===== config.mk =====
export PLATFORM = asap7
export DESIGN_NAME = spi_slave_stream
export DESIGN_NICKNAME = d
export VERILOG_FILES = /design/src/rtl/spi_slave_stream.sv
export SDC_FILE = /design/constraint.sdc
export NUM_CORES = 1
export LEC_CHECK = 0
export ABC_AREA = 1
export BUFFER_PORTS_ARGS = -buffer_cell BUFx2_ASAP7_75t_R
export CAP_MARGIN = 10
export CORE_UTILIZATION = 38
export CORNER = BC
export DETAILED_ROUTE_END_ITERATION = 10
export REMOVE_ABC_BUFFERS = 1
export SYNTH_ARGS = -nofsm -noshare
export SYNTH_HDL_FRONTEND = slang
export SYNTH_SLANG_ARGS = --single-unit

===== constraint.sdc =====
# times in ps, capacitances in fF
create_clock -name clk_s -period 285 [get_ports clk_s]
set_clock_uncertainty 15 [all_clocks]
set_input_delay 0 -clock clk_s [delete_from_list [all_inputs] [get_ports clk_s]]
set_output_delay 0 -clock clk_s [all_outputs]
set_load 0.5 [all_outputs]

===== src/rtl/spi_slave_stream.sv =====
// spi_slave_stream: SPI slave with runtime mode select, oversampled pins and
// streaming TX/RX word interfaces in the clk_s domain.
// Optional feature macro: SPI_SLAVE_LSB_FIRST_EN (defined = LSB-first in both
// directions, undefined = MSB-first).
module spi_slave_stream #(
  parameter int DATA_WIDTH  = 8,
  parameter int SYNC_STAGES = 2
) (
  input  logic                  clk_s,
  input  logic                  rst_n,
  input  logic                  sclk_s,
  input  logic                  ss,
  input  logic                  mosi,
  output logic                  miso,
  input  logic                  cpol,
  input  logic                  cpha,
  input  logic [DATA_WIDTH-1:0] tx_data,
  input  logic                  tx_valid,
  output logic                  tx_ready,
  output logic [DATA_WIDTH-1:0] rx_data,
  output logic                  rx_valid,
  input  logic                  rx_ready,
  output logic                  overrun,
  output logic                  underrun,
  output logic                  busy
);

  localparam int CNT_W = $clog2(DATA_WIDTH);
  localparam logic [CNT_W-1:0] LAST_BIT = CNT_W'(DATA_WIDTH - 1);

  typedef enum logic {
    IDLE,
    ACTIVE
  } state_t;

  logic [SYNC_STAGES-1:0] sclk_sync_q, sclk_sync_d;
  logic [SYNC_STAGES-1:0] ss_sync_q, ss_sync_d;
  logic [SYNC_STAGES-1:0] mosi_sync_q, mosi_sync_d;
  logic                   sclk_prev_q, sclk_prev_d;
  logic                   ss_prev_q, ss_prev_d;

  state_t                 state_q, state_d;
  logic                   cpol_q, cpol_d;
  logic                   cpha_q, cpha_d;
  logic [CNT_W-1:0]       bit_cnt_q, bit_cnt_d;
  logic [DATA_WIDTH-1:0]  tx_shift_q, tx_shift_d;
  logic [DATA_WIDTH-1:0]  rx_shift_q, rx_shift_d;
  logic [DATA_WIDTH-1:0]  rx_data_q, rx_data_d;
  logic                   rx_valid_q, rx_valid_d;
  logic [DATA_WIDTH-1:0]  tx_buf_q, tx_buf_d;
  logic                   tx_full_q, tx_full_d;
  logic                   overrun_q, overrun_d;
  logic                   underrun_q, underrun_d;

  logic                   sclk_in, ss_in, mosi_in;
  logic                   sclk_rise, sclk_fall, ss_fall, ss_rise;
  logic                   lead_edge, trail_edge, sample_edge, shift_edge;
  logic                   do_load, do_shift, do_sample;
  logic                   tx_out_bit;
  logic [DATA_WIDTH-1:0]  tx_shifted, rx_next;

  // Synchronised pin values and edges seen against one extra registered copy
  assign sclk_in   = sclk_sync_q[SYNC_STAGES-1];
  assign ss_in     = ss_sync_q[SYNC_STAGES-1];
  assign mosi_in   = mosi_sync_q[SYNC_STAGES-1];
  assign sclk_rise = sclk_in & ~sclk_prev_q;
  assign sclk_fall = ~sclk_in & sclk_prev_q;
  assign ss_fall   = ~ss_in & ss_prev_q;
  assign ss_rise   = ss_in & ~ss_prev_q;

  // Mode decoding uses the copy of cpol/cpha taken at frame start
  assign lead_edge   = cpol_q ? sclk_fall : sclk_rise;
  assign trail_edge  = cpol_q ? sclk_rise : sclk_fall;
  assign sample_edge = cpha_q ? trail_edge : lead_edge;
  assign shift_edge  = cpha_q ? lead_edge : trail_edge;

`ifdef SPI_SLAVE_LSB_FIRST_EN
  assign tx_out_bit = tx_shift_q[0];
  assign tx_shifted = {1'b0, tx_shift_q[DATA_WIDTH-1:1]};
  assign rx_next    = {mosi_in, rx_shift_q[DATA_WIDTH-1:1]};
`else
  assign tx_out_bit = tx_shift_q[DATA_WIDTH-1];
  assign tx_shifted = {tx_shift_q[DATA_WIDTH-2:0], 1'b0};
  assign rx_next    = {rx_shift_q[DATA_WIDTH-2:0], mosi_in};
`endif

  // Next value of the pin synchronisers and edge-detect copies
  always_comb begin
    sclk_sync_d = {sclk_sync_q[SYNC_STAGES-2:0], sclk_s};
    ss_sync_d   = {ss_sync_q[SYNC_STAGES-2:0], ss};
    mosi_sync_d = {mosi_sync_q[SYNC_STAGES-2:0], mosi};
    sclk_prev_d = sclk_in;
    ss_prev_d   = ss_in;
  end

  // Frame FSM, shift registers, TX holding buffer and RX handshake
  always_comb begin
    state_d    = state_q;
    cpol_d     = cpol_q;
    cpha_d     = cpha_q;
    bit_cnt_d  = bit_cnt_q;
    tx_shift_d = tx_shift_q;
    rx_shift_d = rx_shift_q;
    rx_data_d  = rx_data_q;
    rx_valid_d = rx_valid_q;
    tx_buf_d   = tx_buf_q;
    tx_full_d  = tx_full_q;
    overrun_d  = 1'b0;
    underrun_d = 1'b0;
    do_load    = 1'b0;
    do_shift   = 1'b0;
    do_sample  = 1'b0;

    if (rx_valid_q && rx_ready) begin
      rx_valid_d = 1'b0;
    end

    case (state_q)
      IDLE: begin
        if (ss_fall) begin
          state_d   = ACTIVE;
          cpol_d    = cpol;
          cpha_d    = cpha;
          bit_cnt_d = '0;
          do_load   = ~cpha;
        end
      end
      ACTIVE: begin
        if (ss_rise) begin
          state_d = IDLE;
        end else begin
          do_shift  = shift_edge;
          do_sample = sample_edge;
        end
      end
      default: state_d = IDLE;
    endcase

    // A shift edge at bit 0 starts a new word for both cpha settings
    if (do_shift) begin
      if (bit_cnt_q == '0) begin
        do_load = 1'b1;
      end else begin
        tx_shift_d = tx_shifted;
      end
    end

    if (do_load) begin
      if (tx_full_q) begin
        tx_shift_d = tx_buf_q;
        tx_full_d  = 1'b0;
      end else begin
        tx_shift_d = '0;
        underrun_d = 1'b1;
      end
    end

    if (do_sample) begin
      rx_shift_d = rx_next;
      if (bit_cnt_q == LAST_BIT) begin
        bit_cnt_d  = '0;
        rx_data_d  = rx_next;
        rx_valid_d = 1'b1;
        overrun_d  = rx_valid_q & ~rx_ready;
      end else begin
        bit_cnt_d = bit_cnt_q + CNT_W'(1);
      end
    end

    // Accept is gated by the pre-cycle empty flag, so a same-cycle load never sees it
    if (tx_valid && !tx_full_q) begin
      tx_full_d = 1'b1;
      tx_buf_d  = tx_data;
    end
  end

  // State register with asynchronous active-low reset
  always_ff @(posedge clk_s or negedge rst_n) begin
    if (!rst_n) begin
      sclk_sync_q <= '0;
      ss_sync_q   <= '1;
      mosi_sync_q <= '0;
      sclk_prev_q <= 1'b0;
      ss_prev_q   <= 1'b1;
      state_q     <= IDLE;
      cpol_q      <= 1'b0;
      cpha_q      <= 1'b0;
      bit_cnt_q   <= '0;
      tx_shift_q  <= '0;
      rx_shift_q  <= '0;
      rx_data_q   <= '0;
      rx_valid_q  <= 1'b0;
      tx_buf_q    <= '0;
      tx_full_q   <= 1'b0;
      overrun_q   <= 1'b0;
      underrun_q  <= 1'b0;
    end else begin
      sclk_sync_q <= sclk_sync_d;
      ss_sync_q   <= ss_sync_d;
      mosi_sync_q <= mosi_sync_d;
      sclk_prev_q <= sclk_prev_d;
      ss_prev_q   <= ss_prev_d;
      state_q     <= state_d;
      cpol_q      <= cpol_d;
      cpha_q      <= cpha_d;
      bit_cnt_q   <= bit_cnt_d;
      tx_shift_q  <= tx_shift_d;
      rx_shift_q  <= rx_shift_d;
      rx_data_q   <= rx_data_d;
      rx_valid_q  <= rx_valid_d;
      tx_buf_q    <= tx_buf_d;
      tx_full_q   <= tx_full_d;
      overrun_q   <= overrun_d;
      underrun_q  <= underrun_d;
    end
  end

  assign miso     = (state_q == ACTIVE) ? tx_out_bit : 1'b0;
  assign busy     = (state_q == ACTIVE);
  assign tx_ready = ~tx_full_q;
  assign rx_data  = rx_data_q;
  assign rx_valid = rx_valid_q;
  assign overrun  = overrun_q;
  assign underrun = underrun_q;

endmodule

==> results of run 1 <==
-- cells by family (layout without fill, tap and decap cells) --
| family | after synthesis | after routing | synth area share |
|---|---|---|---|
| AND/OR/NAND/NOR | 86 | 86 | 0.2320 |
| XOR/XNOR | 2 | 2 | 0.008465 |
| flip-flops | 49 | 49 | 0.4902 |
| other | 1 | 49 | 0.001154 |
| buffers and inverters | 54 | 161 | 0.08696 |
| AO/OA/AOI/OAI | 62 | 62 | 0.1812 |
-- cells in the final DEF (no fill, tap or decap) --
cell type / n
NOR2x2: 6
AO21x1: 12
NAND2x2: 1
INVx3: 2
NOR2x1: 29
AND2x4: 2
AND2x2: 6
NAND2x1: 27
XOR2x2: 2
NAND3x1: 10
INVx1: 37
AND3x1: 4
BUFx3: 1
BUFx2: 116
BUFx6f: 1
OA21x2: 1
DFFASRHQNx1: 49
AND4x1: 1
INVx4: 2
TIEHIx1: 49
INVx2: 2
AOI21x1: 9
OAI21x1: 40
-- stage by stage --
stage,total power (uW),hold slack [ps],utilization
final,983.4,3.057,0.5130
after global routing,1023,1.220,0.5130
after CTS,986.8,1.409,0.5130
after detailed placement,823.2,-13.88,0.4472
after global placement,820.9,-13.92,0.4472
after floorplan,767.6,-40.79,-
-- flip-flops by register name (all words and copies together) (netlist names) --
name and count:
rx_data 8, tx_buf_q 8, tx_shift_q 8, rx_shift_q 7
bit_cnt_q 3, mosi_sync_q 2, sclk_sync_q 2, ss_sync_q 2
busy 1, cpha_q 1, cpol_q 1, overrun 1
rx_valid 1, sclk_prev_q 1, ss_prev_q 1, tx_full_q 1
underrun 1
-- metal layers --
| layer | wire (um) | vias to the layer above | global-route usage |
|---|---|---|---|
| M2 | 258 | 1401 | 0.1203 |
| M1 | - | 1043 | - |
| M4 | 27 | 23 | 0.01575 |
| M5 | 26 | 0 | 0.02076 |
| M7 | 0 | - | 0 |
| M3 | 297 | 60 | 0.1089 |
| M6 | 0 | 0 | 0 |
-- worst register-to-register path, delay by kind of cell, from the launching register on --
kind / cells / stage delay, ps
flops: 1 / 72
buf+inv: 1 / 15
compound gates: 3 / 73
simple gates: 3 / 58
-- how the worst min path moves through the flow --
stage,endpoint,slack (ps)
3_5_place_dp,mosi_sync_q[0],-14
6_report,cpol_q,3
4_1_cts,cpol_q,1
5_1_grt,cpol_q,1
3_3_place_gp,mosi_sync_q[0],-14
2_1_floorplan,ss_prev_q,-41
-- power by group --
group / total, uW / switching, uW / internal (uW) / leakage (uW)
sequential: 404 / 84.3 / 319 / 0.00545
clock: 118 / 82.9 / 35.3 / 0.000370
combinational: 462 / 260 / 201 / 0.0166
-- area by class of cell --
class | count | area (sq um) | area share
timing repair buffer | 111 | 8.179 | 0.1651
tap | 72 | 2.100 | 0.04238
inverter | 42 | 1.968 | 0.03973
clock inverter | 1 | 0.08748 | 0.001766
sequential | 49 | 18.57 | 0.3749
tie | 49 | 2.143 | 0.04326
clock buffer | 7 | 0.5103 | 0.01030
multi-input combinational | 150 | 15.98 | 0.3225
==> flow_summary.json, run 1 <==
{
  "relSlewSlack": 0.5256,
  "synthMostInstantiatedCell": "DFFASRHQNx1",
  "drt_iter0_drc": 56,
  "r2r-start": "cpol_q",
  "place_inst": 394,
  "cp_common_cell": "AOI21x1",
  "fin_cells": 481,
  "drv_cap": 0,
  "reg2reg_slack_ps": 41,
  "slowest_stage": "DFFASRHQNx1",
  "ant_nets": 0,
  "grt_pass1_vias": 2368,
  "grt_max_degree": 47,
  "clk_latency_ps": 42,
  "drt-total-wl_um": 610,
  "die_area_sq_um": 143.6,
  "reg2reg_to": "tx_shift_q[3]",
  "hp-start": "cpol",
  "synth_seq_cells": 49,
  "clkSlewWorstSetupHoldPaths_ps": 31,
  "crit_start": "cpol_q",
  "fp.dieW_um": 11.99,
  "dpl.hpwl_um": 402.3,
  "grt_overflow": 0,
  "drc": 0,
  "cp_cell_sequence": "INVx3 -> OAI21x1 -> NAND2x1 -> AOI21x1 -> AOI21x1 -> NOR2x1 -> NOR2x2",
  "gp_congestion": 0.5162,
  "htreeDepth": 2,
  "rsz0062_at_grt": "false",
  "track_usage": 0.05432,
  "netlist_area_sq_um": 37.89,
  "worst_pin_slew_ps": 151.8,
  "path_class": "register to register",
  "path_delay_family": "compound AO/OA/AOI/OAI gates",
  "core_sq_um": 96.58,
  "ys.flop_type": "DFFASRHQNx1",
  "final_hold_viol_count": 0,
  "cp-start-kind": "register",
  "yosysWarnings": 1,
  "initial_utilization": 0.3924,
  "fp.dieH_um": 11.99,
  "synthDistinctLibCells": 23,
  "syn_inst": 254,
  "wl_per_cell_um": 1.268,
  "rows": 36,
  "synthTopCellsByArea": "DFFASRHQNx1 (49%), OAI21x1 (12%), NOR2x1 (6.7%), NAND2x1 (6.2%), INVx1 (4.3%)",
  "setup_violations": 0,
  "fill_cells": 517,
  "drive_gt1_frac": 0.3472,
  "pre_cts_ws_ps": 46.26,
  "place_area_sq_um": 43.19,
  "dr_total_vias": 2527,
  "yosysTopAreaCell": "DFFASRHQNx1",
  "power_density_nw_per_um2": 19850,
  "finalMaxSlewViolations": 0,
  "ctsHoldBuffers": 79,
  "vias_per_cell": 5.254,
  "max-vdd-ir-drop_mv": 4.548,
  "setup_tns_ps": 0,
  "crit_buf_inv": 1,
  "cts_setup_buffers": 0,
  "cts_buffers": 5,
  "layout_setup_ws_ps": 40.50,
  "worstPathArrival_ps": 258,
  "period_share": 0.8579,
  "netlist.area_leader.share": 0.4902,
  "root_buffer": "BUFx2",
  "required_ps": 298,
  "max_stage_delay_ps": 72,
  "r2r_cells": 7,
  "io_buffers": 30,
  "power_leakage_uw": 0.02242,
  "cp-end-kind": "register",
  "firstDrtPassIters": 2,
  "top_level_ports": 31,
  "area_delta_synth_final_pct": 30.74,
  "final_nets": 425,
  "cp-endpoint": "tx_shift_q[3]",
  "synthArstFlopShare": 1.000,
  "status": "finished clean",
  "fin_crit_ps": 244.5,
  "postSynthAreaPerCell_sq_um": 0.1492,
  "path_depth": 7,
  "cts_resized": 0,
  "cts_tree": "built",
  "critical_path_peak_fanout": 14,
  "fmax_mhz": 4090,
  "antenna_cells": 0,
  "worstHoldPathCells": 6,
  "final_area_sq_um": 49.54,
  "ys_seq_area_frac": 0.4902,
  "cts.sinks": 49,
  "synth_common_cells": "DFFASRHQNx1 (49), OAI21x1 (40), INVx1 (37)",
  "worstHoldPathType": "primary input to register",
  "grt_pass1_wl_um": 1045,
  "clk_path_buf_depth": 2
}
(Power assumes the default switching activity.)
==> run 2, diff against run 1 <==
==> constraint.sdc (replaced) <==
# times in ps, capacitances in fF
create_clock -name clk_s -period 200 [get_ports clk_s]
set_clock_uncertainty 15 [all_clocks]
set_input_delay 0 -clock clk_s [delete_from_list [all_inputs] [get_ports clk_s]]
set_output_delay 0 -clock clk_s [all_outputs]
set_load 0.5 [all_outputs]
==> run 2 against run 1 <==
Compared with the run above:
- the run now ends with setup timing unresolved
- die area did not move
- via count rose by 6.6%
- fmax rose by 20%
- critical path depth rose by 1
- worst hold slack got worse by 1.7 ps
- combinational power rose by 71%
- sequential power rose by 37%
- final cell count rose by 5.4%
- sequential share of layout area fell by 2.5 points
- power rose by 56%
- non-clock buffer count rose by 25
- critical path type unchanged
- largest power group unchanged
==> flow_summary.json, run 2 (synthesis results as in run 1) <==
{
  "ant_nets": 0,
  "period_share": 1.016,
  "slowest_stage": "DFFASRHQNx1",
  "io_buffers": 30,
  "setup_tns_ps": -23.48,
  "fin_crit_ps": 203.2,
  "final_common_cell": "BUFx2",
  "fill_cells": 535,
  "worstHoldPathCells": 8,
  "max-vdd-ir-drop_mv": 7.682,
  "layout_setup_ws_ps": -3.171,
  "fmax_mhz": 4922,
  "finalMaxSlewViolations": 0,
  "place_inst": 411,
  "fp.dieH_um": 11.99,
  "wl_per_cell_um": 1.312,
  "drt_iter0_drc": 32,
  "relSlewSlack": 0.7709,
  "vias_per_cell": 5.316,
  "clk_path_buf_depth": 2,
  "status": "complete, but fails checks",
  "gp_congestion": 0.5069,
  "area_delta_synth_final_pct": 39.98,
  "cts_buffers": 5,
  "clk_latency_ps": 45,
  "dr_total_vias": 2695,
  "grt_overflow": 0,
  "final_hold_viol_count": 0,
  "cp_common_cell": "NAND3x1",
  "critical_path_peak_fanout": 8,
  "worstHoldPathType": "primary input to register",
  "final_cell_mix": "BUFx2 (114), DFFASRHQNx1 (49), TIEHIx1 (49)",
  "path_class": "register to register",
  "power_density_nw_per_um2": 29010,
  "core_sq_um": 96.58,
  "worst_pin_slew_ps": 73.31,
  "cp-end-kind": "register",
  "drc": 0,
  "antenna_cells": 0,
  "root_buffer": "BUFx2",
  "dpl.hpwl_um": 451.2,
  "initial_utilization": 0.3924,
  "rows": 36,
  "grt_pass1_vias": 2609,
  "drv_cap": 0,
  "final_nets": 451,
  "setup_violations": 14,
  "die_area_sq_um": 143.6,
  "seqCellArea_sq_um": 18.57,
  "firstDrtPassIters": 3,
  "power_leakage_uw": 0.02562,
  "grt_pass1_wl_um": 1155,
  "htreeDepth": 2,
  "drt-total-wl_um": 665,
  "cp_cell_sequence": "INVx3 -> AO21x1 -> BUFx3 -> NAND3x1 -> AOI21x1 -> BUFx6f -> NAND3x1 -> NAND2x1",
  "multiInputGateArea_sq_um": 16.53,
  "required_ps": 215,
  "clkSlewWorstSetupHoldPaths_ps": 40,
  "fp.dieW_um": 11.99,
  "fin_cells": 507,
  "violations": "setup timing",
  "r2r_cells": 8,
  "cts_tree": "built",
  "grt_max_degree": 32,
  "rsz0062_at_grt": "true",
  "cts.sinks": 49,
  "drive_gt1_frac": 0.4023,
  "worstPathArrival_ps": 218,
  "track_usage": 0.05929,
  "cp-start-kind": "register",
  "max_stage_delay_ps": 60,
  "top_level_ports": 31
}
-- run 2: path summary, 6_finish.rpt --
kind | from | slack [ps] | to
max in group asynchronous | rst_n | 99 | tx_shift_q[1]
hold / removal | cpha | 1 | tx_full_q
min in group asynchronous | rst_n | 10 | tx_buf_q[7]
setup / recovery | sclk_prev_q | -3 | rx_data[3]
setup reg to reg | sclk_prev_q | -3 | rx_data[3]
hold reg to reg | mosi_sync_q[0] | 17 | mosi_sync_q[1]
-- run 2: worst max-delay path, delay by kind of cell, from the launching register on --
kind | cells | cell delay, ps
DFF | 1 | 60
buffers and inverters | 3 | 50
AOI/OAI and AO/OA | 2 | 36
and+or+nand+nor | 3 | 25
-- run 2: cell type report --
| class | instances | share of cell area |
|---|---|---|
| Clock inverter | 3 | 0.009896 |
| Tap cell | 72 | 0.03958 |
| Sequential cell | 49 | 0.3502 |
| Clock buffer | 5 | 0.006872 |
| Inverter | 42 | 0.03711 |
| Multi-Input combinational cell | 151 | 0.3117 |
| Tie cell | 49 | 0.04041 |
| Timing Repair Buffer | 136 | 0.2042 |
-- run 2: per-layer routing --
metal / part of all wire / vias up / GRT usage / routed length (um)
M6: 0 / 0 / 0 / 0
M4: 0.050 / 23 / 0.01358 / 33
M5: 0.041 / 0 / 0.02217 / 27
M1: - / 1096 / - / -
M2: 0.40 / 1493 / 0.1345 / 268
M3: 0.51 / 83 / 0.1195 / 336
M7: 0 / - / 0 / 0
-- run 2: per-stage QoR --
stage	total power, uW	area (sq um)	setup slack [ps]	hold WS, ps	util
4_1_cts	1509	52.25	-1.869	0.4720	0.5411
6_report	1539	53.04	-3.171	1.355	0.5492
2_1_floorplan	1094	38.67	-49.05	-40.79	-
5_1_grt	1600	53.04	-10.32	1.157	0.5492
3_3_place_gp	1229	45.02	3.107	-13.86	0.4662
3_5_place_dp	1234	45.02	3.828	-13.88	0.4662
-- run 2: power by group --
group / internal, uW / leakage (uW) / switching [uW]
Clock: 52.2 / 0.000518 / 141
Combinational: 355 / 0.0197 / 435
Sequential: 455 / 0.00545 / 100
Total: 862 / 0.0256 / 676
-- run 2: repair_timing --
action,CTS,global route
gates resized for setup,2,9
endpoints found under the setup margin,10,27
hold buffers,79,0
endpoints found under the hold margin,74,0
pin swaps,5,10
cloned,2,0
setup buffers,4,3
==> run 3, diff against run 2 <==
--- a/config.mk
+++ b/config.mk
@@ -8,7 +8,7 @@
 export ABC_AREA = 1
 export BUFFER_PORTS_ARGS = -buffer_cell BUFx2_ASAP7_75t_R
 export CAP_MARGIN = 10
-export CORE_UTILIZATION = 38
+export CORE_UTILIZATION = 35
 export CORNER = BC
 export DETAILED_ROUTE_END_ITERATION = 10
 export REMOVE_ABC_BUFFERS = 1
==> run 3 against run 2 <==
Compared with the run above:
- the run still ends with setup timing unresolved
- critical path depth did not move
- flip-flop and latch count did not move
- cell area rose by 0.38%
- wire length rose by 2.1%
- setup slack improved by 2.4 ps
- count of clock-buffer cells in the layout rose by 2
- power barely moved
- sequential power barely moved
- register-to-register slack improved by 2 ps
- clock power fell by 5%
- largest cell class unchanged
- highest routed layer unchanged
==> flow_summary.json, run 3 (synthesis results as in run 1) <==
{
  "status": "complete, but fails checks",
  "violations": "setup timing",
  "drv_cap": 0,
  "cts_tree": "built",
  "rows": 38,
  "drive_gt1_frac": 0.4077,
  "antenna_cells": 0,
  "clkSlewWorstSetupHoldPaths_ps": 33,
  "r2r_cells": 8,
  "rsz0062_at_grt": "true",
  "clk_path_buf_depth": 2,
  "period_share": 1.004,
  "vias_per_cell": 5.369,
  "core_sq_um": 106.4,
  "pre_cts_ws_ps": 4.486,
  "p_clk_frac": 0.119,
  "dr_total_vias": 2765,
  "initial_utilization": 0.3562,
  "finalMaxSlewViolations": 0,
  "final_nets": 455,
  "drc": 0,
  "cp-start-kind": "register",
  "track_usage": 0.05792,
  "switching_share": 0.4247,
  "setup_violations": 1,
  "grt_max_degree": 24,
  "cp-end-kind": "register",
  "wl_per_cell_um": 1.318,
  "final_hold_viol_count": 0,
  "fin_total_pwr_uw": 1540,
  "fmax_mhz": 4981,
  "ant_nets": 0,
  "power_density_nw_per_um2": 28920,
  "min_to": "overrun",
  "worstHoldPathType": "primary input to register",
  "worstHoldPathCells": 7,
  "power.share.combinational": 0.522,
  "path_class": "register to register",
  "grt_pass1_vias": 2674,
  "reg2reg_to": "tx_shift_q[4]",
  "clk_latency_ps": 43,
  "fin_crit_ps": 200.8,
  "grt_overflow": 0,
  "fp.dieW_um": 12.41,
  "fp.dieH_um": 12.41,
  "max-vdd-ir-drop_mv": 7.967,
  "root_buffer": "BUFx2",
  "worst_pin_slew_ps": 80.54,
  "grt_pass1_wl_um": 1160,
  "hp-start": "rx_ready",
  "final_common_cell": "BUFx2",
  "final_area_sq_um": 53.25,
  "place_inst": 414,
  "cts_buffers": 5,
  "reg2reg_slack_ps": -0.8,
  "power_frac_seq": 0.358,
  "relSlewSlack": 0.7483,
  "cell_internal_pwr_uw": 885.9,
  "final_cell_mix": "BUFx2 (113), DFFASRHQNx1 (49), TIEHIx1 (49)",
  "gp_congestion": 0.5300,
  "fin_cells": 515,
  "power_switching_uw": 654.1,
  "layout_setup_ws_ps": -0.7755,
  "fill_cells": 592,
  "worstPathArrival_ps": 214,
  "firstDrtPassIters": 5,
  "cts.sinks": 49,
  "die_area_sq_um": 153.9,
  "critical_path_peak_fanout": 7,
  "drt-total-wl_um": 679,
  "area_delta_synth_final_pct": 40.52,
  "drt_iter0_drc": 41,
  "io_buffers": 30,
  "dpl.hpwl_um": 441.6,
  "place_area_sq_um": 44.94,
  "required_ps": 214,
  "power_leakage_uw": 0.02600,
  "htreeDepth": 2,
  "r2r-start": "sclk_prev_q",
  "top_level_ports": 31
}
run 3: cell types whose count changed in the layout (fill, tap and decap cells not counted), sizes merged:
cell	change
BUF	+7
NAND2	-1
CKINVDC	-1
INV	-1
run 3: final cells by class:
cell class                 count  area, sq um  share of cell area
inverter                      42        1.997             0.03751
clock buffer                   7       0.6124             0.01150
sequential                    49        18.57              0.3488
timing repair buffer         141        11.18              0.2100
clock inverter                 1      0.07290            0.001369
tie                           49        2.143             0.04025
multi-input combinational    150        16.45              0.3089
tap                           76        2.216             0.04162
run 3: per-stage QoR:
stage	utilization	setup TNS, ps	hold WS, ps
2_1_floorplan	-	-1002	-40.79
3_3_place_gp	0.4224	0	-13.91
3_5_place_dp	0.4224	0	-13.89
4_1_cts	0.4830	0	1.010
5_1_grt	0.5005	-31.92	2.183
6_report	0.5005	-0.7755	3.253
run 3: power groups by stage:
stage | sequential (uW) | combinational [uW] | clock [uW]
after detailed placement | 559 | 659 | 0
after global routing | 560 | 843 | 198
final | 552 | 805 | 184
after global placement | 560 | 654 | 0
after floorplan | 573 | 521 | 0
after CTS | 550 | 735 | 188
run 3: critical path, stage by stage (launching register included):
cell,delay [ps]
DFFASRHQNx1,53
BUFx3,21
OAI21x1,14
NAND2x1,12
AOI21x1,13
AOI21x1,16
BUFx6f,19
AND2x4,16
NOR2x2,6
run 3: worst max-delay path by stage:
| stage | from | endpoint | cells after the start | slack [ps] |
|---|---|---|---|---|
| floorplan | sclk_prev_q | overrun | 5 | -49 |
| global placement | sclk_prev_q | tx_shift_q[1] | 8 | 6 |
| detailed placement | sclk_prev_q | tx_shift_q[2] | 8 | 4 |
| CTS | sclk_prev_q | tx_shift_q[7] | 8 | 0.04 |
| global route | sclk_prev_q | tx_shift_q[5] | 8 | -4 |
| finish | sclk_prev_q | tx_shift_q[4] | 8 | -0.8 |
run 3: repair_timing:
action                                 in CTS  in global routing
setup buffers                               0                 14
hold buffers                               77                  1
pin swaps                                   0                 12
resized for setup                           2                 11
cloned                                      1                  0
endpoints found under the hold margin      68                  1
setup endpoints to repair                   1                 12
run 3: layer usage:
| metal | vias to the layer above | wire [um] | GRT usage |
|---|---|---|---|
| M5 | 0 | 30 | 0.02232 |
| M2 | 1546 | 255 | 0.1226 |
| M6 | 0 | 0 | 0 |
| M4 | 26 | 36 | 0.01421 |
| M7 | - | 0 | 0 |
| M1 | 1103 | - | - |
| M3 | 90 | 356 | 0.1234 |
